## src/rtl/ldpc_3gpp_dec_obuf_ctrl_if.sv

```systemverilog
// rtl/ldpc_3gpp_dec_obuf_ctrl_if.sv - sink-write and user-read signal bundle for the output buffer controller
interface ldpc_3gpp_dec_obuf_ctrl_if #(
  parameter int pADDR_W = 8,
  parameter int pTAG_W  = 4,
  parameter int pERR_W  = 16
) ();
  logic               iwrite;
  logic               iwfull;
  logic [pADDR_W-1:0] iwaddr;
  logic [pADDR_W:0]   ilen;
  logic [pTAG_W-1:0]  itag;
  logic               idecfail;
  logic [pERR_W-1:0]  ierr;
  logic               ordy;
  logic               owena;
  logic [pADDR_W:0]   owaddr;
  logic               oovf;
  logic               irdy;
  logic               oren;
  logic [pADDR_W:0]   oraddr;
  logic               oval;
  logic               osop;
  logic               oeop;
  logic [pTAG_W-1:0]  otag;
  logic               odecfail;
  logic [pERR_W-1:0]  oerr;

  modport slave (
    input  iwrite, iwfull, iwaddr, ilen, itag, idecfail, ierr, irdy,
    output ordy, owena, owaddr, oovf, oren, oraddr, oval, osop, oeop, otag, odecfail, oerr
  );

  modport master (
    output iwrite, iwfull, iwaddr, ilen, itag, idecfail, ierr, irdy,
    input  ordy, owena, owaddr, oovf, oren, oraddr, oval, osop, oeop, otag, odecfail, oerr
  );
endinterface

```

## src/rtl/ldpc_3gpp_dec_obuf_ctrl.sv

```systemverilog
// rtl/ldpc_3gpp_dec_obuf_ctrl.sv - ping-pong bank controller for decoded-bit RAM with framed read-out
// Optional block statistics counters enabled by LDPC_3GPP_DEC_OBUF_STAT_EN.
module ldpc_3gpp_dec_obuf_ctrl #(
  parameter int pADDR_W = 8,
  parameter int pTAG_W  = 4,
  parameter int pERR_W  = 16,
  parameter int pRD_LAT = 2
) (
  input  logic iclk,
  input  logic ireset,
  input  logic iclkena,
  ldpc_3gpp_dec_obuf_ctrl_if.slave bus
`ifdef LDPC_3GPP_DEC_OBUF_STAT_EN
  ,
  output logic [15:0] ostat_blk,
  output logic [15:0] ostat_fail
`endif
);

  localparam int LEN_W = pADDR_W + 1;

  typedef struct packed {
    logic [LEN_W-1:0]  len;
    logic [pTAG_W-1:0] tag;
    logic              decfail;
    logic [pERR_W-1:0] err;
  } ctx_t;

  typedef struct packed {
    logic              val;
    logic              sop;
    logic              eop;
    logic [pTAG_W-1:0] tag;
    logic              decfail;
    logic [pERR_W-1:0] err;
  } pent_t;

  typedef enum logic [1:0] {ST_IDLE, ST_READ, ST_DRAIN} state_t;

  state_t             state_q, state_d;
  logic               wbank_q, rbank_q;
  logic [1:0]         full_q, full_d;
  logic [pADDR_W-1:0] rd_cnt_q, rd_cnt_d;
  ctx_t               ctx_q [2];
  pent_t              pipe_q [pRD_LAT];
  pent_t              pipe_in, pipe_out;
  logic               ovf_q;

  logic               wr_free, adv, blk_done, rd_free, last_word;
  ctx_t               rctx;
  logic [LEN_W-1:0]   len_eff;

  assign wr_free  = ~full_q[wbank_q];
  assign adv      = iclkena & bus.irdy;
  assign blk_done = iclkena & bus.iwrite & bus.iwfull & wr_free;
  assign pipe_out = pipe_q[pRD_LAT-1];
  assign rd_free  = adv & pipe_out.val & pipe_out.eop;
  assign rctx     = ctx_q[rbank_q];
  // A zero-length block is read out as a single word.
  assign len_eff   = (rctx.len == '0) ? LEN_W'(1) : rctx.len;
  assign last_word = ({1'b0, rd_cnt_q} == (len_eff - LEN_W'(1)));

  assign bus.ordy     = wr_free;
  assign bus.owena    = bus.iwrite & wr_free;
  assign bus.owaddr   = {wbank_q, bus.iwaddr};
  assign bus.oovf     = ovf_q;
  assign bus.oren     = adv;
  assign bus.oraddr   = {rbank_q, rd_cnt_q};
  assign bus.oval     = pipe_out.val;
  assign bus.osop     = pipe_out.sop;
  assign bus.oeop     = pipe_out.eop;
  assign bus.otag     = pipe_out.tag;
  assign bus.odecfail = pipe_out.decfail;
  assign bus.oerr     = pipe_out.err;

  always_comb begin
    full_d = full_q;
    if (rd_free) full_d[rbank_q] = 1'b0;
    if (blk_done) full_d[wbank_q] = 1'b1;
  end

  always_comb begin
    state_d  = state_q;
    rd_cnt_d = rd_cnt_q;
    pipe_in  = '0;
    case (state_q)
      ST_IDLE: begin
        if (full_q[rbank_q]) begin
          state_d  = ST_READ;
          rd_cnt_d = '0;
        end
      end
      ST_READ: begin
        pipe_in.val     = 1'b1;
        pipe_in.sop     = (rd_cnt_q == '0);
        pipe_in.eop     = last_word;
        pipe_in.tag     = rctx.tag;
        pipe_in.decfail = rctx.decfail;
        pipe_in.err     = rctx.err;
        if (last_word) state_d = ST_DRAIN;
        else rd_cnt_d = rd_cnt_q + pADDR_W'(1);
      end
      ST_DRAIN: begin
        if (rd_free) state_d = ST_IDLE;
      end
      default: state_d = ST_IDLE;
    endcase
  end

  always_ff @(posedge iclk or posedge ireset) begin
    if (ireset) begin
      state_q  <= ST_IDLE;
      wbank_q  <= 1'b0;
      rbank_q  <= 1'b0;
      full_q   <= 2'b00;
      rd_cnt_q <= '0;
      ovf_q    <= 1'b0;
      ctx_q[0] <= '0;
      ctx_q[1] <= '0;
      for (int i = 0; i < pRD_LAT; i++) pipe_q[i] <= '0;
    end else if (iclkena) begin
      full_q <= full_d;
      if (blk_done) begin
        ctx_q[wbank_q] <= {bus.ilen, bus.itag, bus.idecfail, bus.ierr};
        wbank_q        <= ~wbank_q;
      end
      if (bus.iwrite & ~wr_free) ovf_q <= 1'b1;
      if (rd_free) rbank_q <= ~rbank_q;
      // User backpressure freezes the FSM and the read pipe together.
      if (bus.irdy) begin
        state_q   <= state_d;
        rd_cnt_q  <= rd_cnt_d;
        pipe_q[0] <= pipe_in;
        for (int i = 1; i < pRD_LAT; i++) pipe_q[i] <= pipe_q[i-1];
      end
    end
  end

`ifdef LDPC_3GPP_DEC_OBUF_STAT_EN
  logic [15:0] stat_blk_q, stat_fail_q;

  always_ff @(posedge iclk or posedge ireset) begin
    if (ireset) begin
      stat_blk_q  <= '0;
      stat_fail_q <= '0;
    end else if (rd_free) begin
      if (stat_blk_q != 16'hFFFF) stat_blk_q <= stat_blk_q + 16'd1;
      if (pipe_out.decfail && (stat_fail_q != 16'hFFFF)) stat_fail_q <= stat_fail_q + 16'd1;
    end
  end

  assign ostat_blk  = stat_blk_q;
  assign ostat_fail = stat_fail_q;
`endif

endmodule

```

## src/flat_wrapper.sv

```systemverilog
// flat-port wrapper written by rule: the top's interface ports become plain ports
module ldpc_3gpp_dec_obuf_ctrl_flat 
#(
  parameter int pADDR_W = 8,
  parameter int pTAG_W  = 4,
  parameter int pERR_W  = 16,
  parameter int pRD_LAT = 2
)
  (iclk, ireset, iclkena, bus_iwrite, bus_iwfull, bus_iwaddr, bus_ilen, bus_itag, bus_idecfail, bus_ierr, bus_irdy, bus_ordy, bus_owena, bus_owaddr, bus_oovf, bus_oren, bus_oraddr, bus_oval, bus_osop, bus_oeop, bus_otag, bus_odecfail, bus_oerr);
  ldpc_3gpp_dec_obuf_ctrl_if #(.pADDR_W(pADDR_W), .pTAG_W(pTAG_W), .pERR_W(pERR_W)) bus_i ();
  input  logic iclk;
  input  logic ireset;
  input  logic iclkena;
  input wire logic [$bits(bus_i.iwrite)-1:0] bus_iwrite;
  input wire logic [$bits(bus_i.iwfull)-1:0] bus_iwfull;
  input wire logic [$bits(bus_i.iwaddr)-1:0] bus_iwaddr;
  input wire logic [$bits(bus_i.ilen)-1:0] bus_ilen;
  input wire logic [$bits(bus_i.itag)-1:0] bus_itag;
  input wire logic [$bits(bus_i.idecfail)-1:0] bus_idecfail;
  input wire logic [$bits(bus_i.ierr)-1:0] bus_ierr;
  input wire logic [$bits(bus_i.irdy)-1:0] bus_irdy;
  output wire logic [$bits(bus_i.ordy)-1:0] bus_ordy;
  output wire logic [$bits(bus_i.owena)-1:0] bus_owena;
  output wire logic [$bits(bus_i.owaddr)-1:0] bus_owaddr;
  output wire logic [$bits(bus_i.oovf)-1:0] bus_oovf;
  output wire logic [$bits(bus_i.oren)-1:0] bus_oren;
  output wire logic [$bits(bus_i.oraddr)-1:0] bus_oraddr;
  output wire logic [$bits(bus_i.oval)-1:0] bus_oval;
  output wire logic [$bits(bus_i.osop)-1:0] bus_osop;
  output wire logic [$bits(bus_i.oeop)-1:0] bus_oeop;
  output wire logic [$bits(bus_i.otag)-1:0] bus_otag;
  output wire logic [$bits(bus_i.odecfail)-1:0] bus_odecfail;
  output wire logic [$bits(bus_i.oerr)-1:0] bus_oerr;
  assign bus_i.iwrite = bus_iwrite;
  assign bus_i.iwfull = bus_iwfull;
  assign bus_i.iwaddr = bus_iwaddr;
  assign bus_i.ilen = bus_ilen;
  assign bus_i.itag = bus_itag;
  assign bus_i.idecfail = bus_idecfail;
  assign bus_i.ierr = bus_ierr;
  assign bus_i.irdy = bus_irdy;
  assign bus_ordy = bus_i.ordy;
  assign bus_owena = bus_i.owena;
  assign bus_owaddr = bus_i.owaddr;
  assign bus_oovf = bus_i.oovf;
  assign bus_oren = bus_i.oren;
  assign bus_oraddr = bus_i.oraddr;
  assign bus_oval = bus_i.oval;
  assign bus_osop = bus_i.osop;
  assign bus_oeop = bus_i.oeop;
  assign bus_otag = bus_i.otag;
  assign bus_odecfail = bus_i.odecfail;
  assign bus_oerr = bus_i.oerr;
  ldpc_3gpp_dec_obuf_ctrl #(.pADDR_W(pADDR_W), .pTAG_W(pTAG_W), .pERR_W(pERR_W), .pRD_LAT(pRD_LAT)) u_core (.iclk(iclk), .ireset(ireset), .iclkena(iclkena), .bus(bus_i));
endmodule
```

## config.mk

```make
export PLATFORM = ihp-sg13g2
export DESIGN_NAME = ldpc_3gpp_dec_obuf_ctrl_flat
export DESIGN_NICKNAME = d
export VERILOG_FILES = /design/src/rtl/ldpc_3gpp_dec_obuf_ctrl_if.sv /design/src/rtl/ldpc_3gpp_dec_obuf_ctrl.sv /design/src/flat_wrapper.sv
export SDC_FILE = /design/constraint.sdc
export NUM_CORES = 1
export LEC_CHECK = 0
export BUFFER_PORTS_ARGS = -buffer_cell sg13g2_buf_4
export CORE_ASPECT_RATIO = 1.4
export CORE_MARGIN = 30
export CORE_UTILIZATION = 30
export DETAILED_ROUTE_END_ITERATION = 10
export SYNTH_ARGS = -nofsm -noshare
export SYNTH_HDL_FRONTEND = slang
export SYNTH_SLANG_ARGS = --single-unit
```

## constraint.sdc

```tcl
create_clock -name iclk -period 3.7 [get_ports iclk]
set_input_delay 0.37 -clock iclk [delete_from_list [all_inputs] [get_ports iclk]]
set_output_delay 0.37 -clock iclk [all_outputs]
set_load 0.01 [all_outputs]
```

==> impl_results.md, run 1 <==
* Ratio of cells with drive above 1 in the final layout at 0.215
* Total number of vias at 4014
* Worst slew pin tran at 0.657 ns
* Antenna Nets Post-Route at 0
* Crit end category: register
* Status: complete, but fails checks
* Final setup fails at 0
* Num Clock Sinks at roughly 120
* Worst-skew pair later-pin latency at 0.36 ns
* Skew final at 0.00347 ns
* Initial Utilization at 0.306
* Final worst setup slack at 1.32 ns
* Post-CTS resize count at 0
* Library cells used by synthesis at 36
* Main synth FF type: dfrbpq_1
* Post-DP Area at between 0.01 and 0.015 mm^2
* Worst Hold Class: in2reg
* TritonCTS Buffers at 49
* Die W at 219 um
* Fmax at between 400 and 500 MHz
* Post-Syn Area at 0.0107 mm^2
* Io pins at 90
* Tmin final at 2.38 ns
* Pre-CTS setup slack at between 1 and 1.5 ns
* FP Rows at 58
* WL final at ~21000 um
* Final hold violations at 0
* H-tree Lvls at 5
* Syn_area_per_cell at 21.1 um^2
* Seq/Total Area, Yosys at 0.565
* Initial antenna violation count at 0
* Pwr Density at approximately 440 mW/mm^2
* CP required at 3.92 ns
* First-pass GRT wire length at 31800 um
* # Max-Cap Violations at 0
* Placed insts at 569
* Synth Register Bits at around 120
* Core Util, Final at 0.374
* Drt wl/cell at 33.2 um
* Die footprint at 0.0621 mm^2
* Failing checks: max-fanout violations
* ANT cells at 0
* Final Instance Count excl. Fillers at 623
* Tot GR Track Use at 0.0453
* TritonRoute pass-1 iters at 4
* Final HPWL DP at 15800 um
* Yosys top cell area share at 0.565
* Largest net degree at the start of global routing at 17
* Fin area at approximately 0.013 mm^2
* Tcrit/Tclk final at 0.643
* Gpl congestion at 0.522
* Hold Buf Count CTS at 0
* Area of the multi-input gates at 0.00381 mm^2
* Sequential cell area at 0.00603 mm^2
* Total Power at 5.72 mW
* Pins over their fanout limit at 1
* Synth area leader: dfrbpq_1
* Most area-consuming cells after synthesis: dfrbpq_1 (56%), mux2_1 (19%), buf_1 (3.4%), a22oi_1 (2.8%), inv_1 (1.9%)
* Core area at 0.0348 mm^2
* Drt initial violations at around 260
* Mapped Nets at 549
* Count of pins over their slew limit at 0
* FILL cells at ~2.1k
* N_taps at 0
* Vias in the first global route at 4395
* Clock Tree Buf Depth at 3
* Root Driver: buf_8
* P_leak at 1460 nW
* Max-Slew Margin vs Limit at 0.738
* Crit path kind: reg2reg
* TritonCTS clock tree: done
* Postcts setup bufs at 0
* Sum Neg Setup Slack at 0 ns
* Die height at 283 um
* Vias per cell at 6.44
* Final hold slack at 0.170 ns
* CP max FO at 8
* Port-buffer cells at 73
* Area grow syn2layout at 22.1%
* Unrepaired setup endpoints after global routing: no
* Clk slew on worst S/H paths at approximately 0.030 ns
* Crit path DAT at 2.60 ns
* Startpoint types: register
* GRT overflow at 0
* Peak supply drop at between 6 and 7 mV
* Synth Instances at 505
* Fin nets at between 600 and 700
* Yosys warnings at 1
* DRC at 0
cells in the final DEF, fill, tap and decap left out, drive strengths merged:
cell,n
a21o,7
a21oi,11
a221oi,5
a22oi,28
and2,6
and3,3
and4,2
buf,175
dfrbpq,123
inv,43
mux2,114
nand2,10
nand2b,10
nand3,8
nand4,4
nor2,11
nor2b,5
nor3,12
nor4,6
o21ai,21
or2,5
or3,2
or4,2
xnor2,8
xor2,2
cell type report:
class / instances / share of cell area
clock buffers: 49 / 0.115
clock inverters: 5 / 0.00209
inverters: 38 / 0.0160
multi-input cells: 282 / 0.293
flip-flops and latches: 123 / 0.463
repair buffers: 126 / 0.111
layer usage:
metal / wire length, um / track usage / up-vias
Metal1: - / - / 2071
Metal3: 9190 / 0.0725 / 91
Metal5: 0 / 0 / -
Metal4: 574 / 0.000209 / 0
Metal2: 10900 / 0.113 / 1852
flip-flops by register name, summed over array words and instances (netlist names), 2 cells and up:
register	flops
u_core.bus.otag	4
u_core.pipe_q	24
u_core.rd_cnt_q	8
u_core.bus.oerr	16
u_core.ctx_q	60
u_core.full_q	2
u_core.state_q	2
cell families (layout without fill, tap and decap cells):
family,Yosys count,count (layout),share of synthesized area
AOI/OAI and AO/OA,72,72,0.0710
DFF,123,123,0.565
buffers and inverters,100,218,0.0779
and+or+nand+nor,86,86,0.0784
xor gates and xnor gates,10,10,0.0136
muxes,114,114,0.194
critical path, stage by stage, from the launching register on:
cell and delay (ns):
dfrbpq_1 0.18, buf_1 0.17, buf_1 0.21, buf_1 0.20, nor3_1 0.08, a21oi_1 0.12
nor2_1 0.07, a21o_2 0.15, a221oi_1 0.18, xnor2_1 0.10, or4_1 0.27, buf_1 0.17
or2_1 0.20, o21ai_1 0.13
report_power, final:
group	switching, mW	internal (mW)
clock	0.511	1.28
combinational	0.458	0.659
sequential	0.265	2.54
total	1.23	4.48
worst paths after layout:
kind	startpoint	endpoint	slack (ns)	depth (start not counted)
worst min-delay path	bus_ilen[4]	u_core.ctx_q[25]	0.17	3
max in group asynchronous	ireset	u_core.rd_cnt_q[0]	2.37	6
worst max register to register	u_core.rbank_q	u_core.rd_cnt_q[6]	1.32	13
worst min register to register	u_core.bus.osop	u_core.bus.osop	0.29	2
worst max-delay path	u_core.rbank_q	u_core.rd_cnt_q[6]	1.32	13
min in group asynchronous	ireset	u_core.bus.oerr[11]	0.34	2
cell usage after synthesis, types with 3 or more instances:
cell	instances
mux2_2	3
dfrbpq_1	123
mux2_1	111
nand2_1	10
nor2_1	11
or2_1	3
a221oi_1	5
o21ai_1	21
buf_4	5
and2_1	6
buf_8	6
a22oi_1	28
nor4_1	5
nand2b_1	9
inv_1	37
xnor2_1	8
buf_1	50
nor2b_1	5
and3_1	3
nand3_1	8
nand4_1	4
a21o_1	6
a21oi_1	11
nor3_1	10
(Power assumes the default switching activity.)
==> inputs of run 2 (changes only) <==
- ABC_AREA: unset -> 1
- clock period: 3.7 -> 2.5 ns (I/O delays scaled with it)
==> run 2 against run 1 <==
  * The flow still finishes with violations (max-fanout violations)
  * Cell count is 34% higher
  * First-iteration DRC count fell by 31%
  * Largest power group unchanged
  * Worst hold slack worse by 0.097 ns
  * Final area is 2.1% higher
  * Die area increased by 0.50%
  * Worst setup slack worse by 0.95 ns
  * Sequential cell count did not move
  * Global-route usage is 0.15 points lower
  * Non-clock buffer count increased by 16
==> impl_results.md, run 2 <==
* Main synth FF type: dfrbpq_1
* Worst slew pin tran at 0.342 ns
* Worst-skew pair later-pin latency at 0.36 ns
* Clock Tree Buf Depth at 3
* Mapped Nets at 742
* Largest net degree at the start of global routing at 17
* Crit path DAT at about 2.4 ns
* Initial antenna violation count at 0
* First-pass GRT wire length at 31000 um
* Crit path kind: reg2reg
* Sum Neg Setup Slack at 0 ns
* Core Util, Final at 0.374
* Die footprint at roughly 0.062 mm^2
* Final HPWL DP at around 16000 um
* Total number of vias at 4500
* CP max FO at 8
* Placed insts at just under 800
* Pwr Density at 582 mW/mm^2
* Crit end category: register
* WL final at 20100 um
* Drt initial violations at 177
* Yosys warnings at 1
* Most frequent cells in the layout: nand2_1 (150), dfrbpq_1 (123), o21ai_1 (111)
* Gpl congestion at 0.498
* Postcts setup bufs at 0
* TritonRoute pass-1 iters at 4
* Initial Utilization at 0.302
* Pins over their fanout limit at 1
* Port-buffer cells at 73
* Peak supply drop at 14.8 mV
* Status: complete, but fails checks
* Syn_area_per_cell at 15.4 um^2
* Final hold slack at 0.0725 ns
* Tot GR Track Use at 0.0439
* Post-Syn Area at 0.0107 mm^2
* Worst Hold Class: in2reg
* Ratio of cells with drive above 1 in the final layout at 0.195
* ANT cells at 0
* Antenna Nets Post-Route at 0
* Die W at between 200 and 250 um
* Final Instance Count excl. Fillers at 832
* Final setup fails at 0
* Num Clock Sinks at 123
* CP required at 2.74 ns
* Vias per cell at 5.41
* Root Driver: buf_8
* Failing checks: max-fanout violations
* DRC at 0
* P_leak at 1480 nW
* GRT overflow at 0
* Area grow syn2layout at 23.8%
* Fmax at 470 MHz
* N_taps at 0
* Most area-consuming cells after synthesis: dfrbpq_1 (56%), nand2_1 (10%), o21ai_1 (9.4%), inv_1 (4.0%), buf_1 (3.9%)
* Library cells used by synthesis at 27
* Count of pins over their slew limit at 0
* FP Rows at around 60
* Unrepaired setup endpoints after global routing: no
* Synth Register Bits at about 120
* Final hold violations at 0
* Die height at 284 um
* TritonCTS Buffers at 49
* Post-CTS resize count at 0
* Register with the highest flop count: u_core.ctx_q
* Clk slew on worst S/H paths at 0.02 ns
* Max-Slew Margin vs Limit at 0.864
* Synth Instances at 698
* Startpoint types: register
* Leading cell type in the layout, fill and taps excluded: nand2_1
* Tcrit/Tclk final at 0.852
* Io pins at 90
* Fin nets at between 800 and 900
* Hold Buf Count CTS at 0
* Count leader, synth: nand2_1
* Pre-CTS setup slack at 0.374 ns
* Most frequent cells after synthesis: nand2_1 (150), dfrbpq_1 (123), o21ai_1 (111)
* Yosys top cell area share at 0.561
* Vias in the first global route at about 4.7k
* Core area at 0.0355 mm^2
* TritonCTS clock tree: done
* Tmin final at 2.13 ns
* # Max-Cap Violations at 0
* H-tree Lvls at 5
* Largest register FFs at 60
* Final worst setup slack at 0.370 ns
* Synth area leader: dfrbpq_1
* Skew final at between 0.008 and 0.009 ns
* Seq/Total Area, Yosys at 0.561
* Drt wl/cell at 24.2 um
## run 2: cell count changes after synthesis, moves of 26 or more
cell      delta
nand3_1     +33
nand2b_1    +35
a22oi_1     -28
o21ai_1     +90
nand2_2     +26
inv_1       +42
nand2_1    +140
mux2_1     -109
## run 2: kinds of logic after synthesis
group                     count (synthesis)  share of synthesized area
buffers and inverters                   145                     0.0943
xor gates and xnor gates                  5                    0.00676
DFF                                     123                      0.561
and+or+nand+nor                         305                      0.234
muxes                                     2                    0.00338
AOI/OAI and AO/OA                       118                      0.101
## run 2: worst max-delay path, stage by stage (launching register included)
cell	delay [ns]
dfrbpq_1	0.23
buf_1	0.18
buf_2	0.16
nand2_2	0.05
nand2_2	0.06
nor2_1	0.11
nand2_1	0.09
nor3_2	0.14
nand3_1	0.16
nand2_2	0.06
nand2_2	0.05
nor2_2	0.06
nand2_2	0.05
nor2_2	0.05
nand3_1	0.17
nand2_2	0.07
buf_1	0.22
nand2_2	0.08
nand2_2	0.03
## run 2: metrics by stage
stage          power (mW)  cell area (um^2)
5_1_grt              8.10             13300
2_1_floorplan        4.73             10700
4_1_cts              7.79             13300
6_report             7.74             13300
3_5_place_dp         5.12             11800
3_3_place_gp         5.09             11800
## run 2: power by group
| part | internal (mW) | total, mW | switching, mW |
|---|---|---|---|
| sequential | 3.55 | 3.78 | 0.233 |
| combinational | 0.607 | 1.31 | 0.705 |
| clock | 1.90 | 2.65 | 0.749 |
## run 2: layout make-up
| cell class | count | area, um^2 |
|---|---|---|
| clock buffers | 49 | 1500 |
| clock inverters | 5 | 27.2 |
| fillers | 2246 | 22200 |
| inverters | 83 | 464 |
| multi-input cells | 430 | 3700 |
| flip-flops and latches | 123 | 6030 |
| repair buffers | 142 | 1570 |
## run 2: metal layers
metal	routed length, um	share of wire	global-route usage
Metal2	11200	0.56	0.112
Metal3	8520	0.42	0.0676
Metal4	362	0.018	0.0000696
Metal5	0	0	0
## run 2: path summary, 6_finish.rpt
kind,to,cells past startpoint,slack (ns),start
min in group asynchronous,u_core.ctx_q[39],2,0.16,ireset
min reg2reg,u_core.bus.oovf,1,0.28,u_core.bus.oovf
min,u_core.bus.oovf,3,0.07,iclkena
max reg2reg,u_core.rd_cnt_q[7],18,0.37,u_core.rbank_q
max in group asynchronous,u_core.rbank_q,5,1.69,ireset
max,u_core.rd_cnt_q[7],18,0.37,u_core.rbank_q
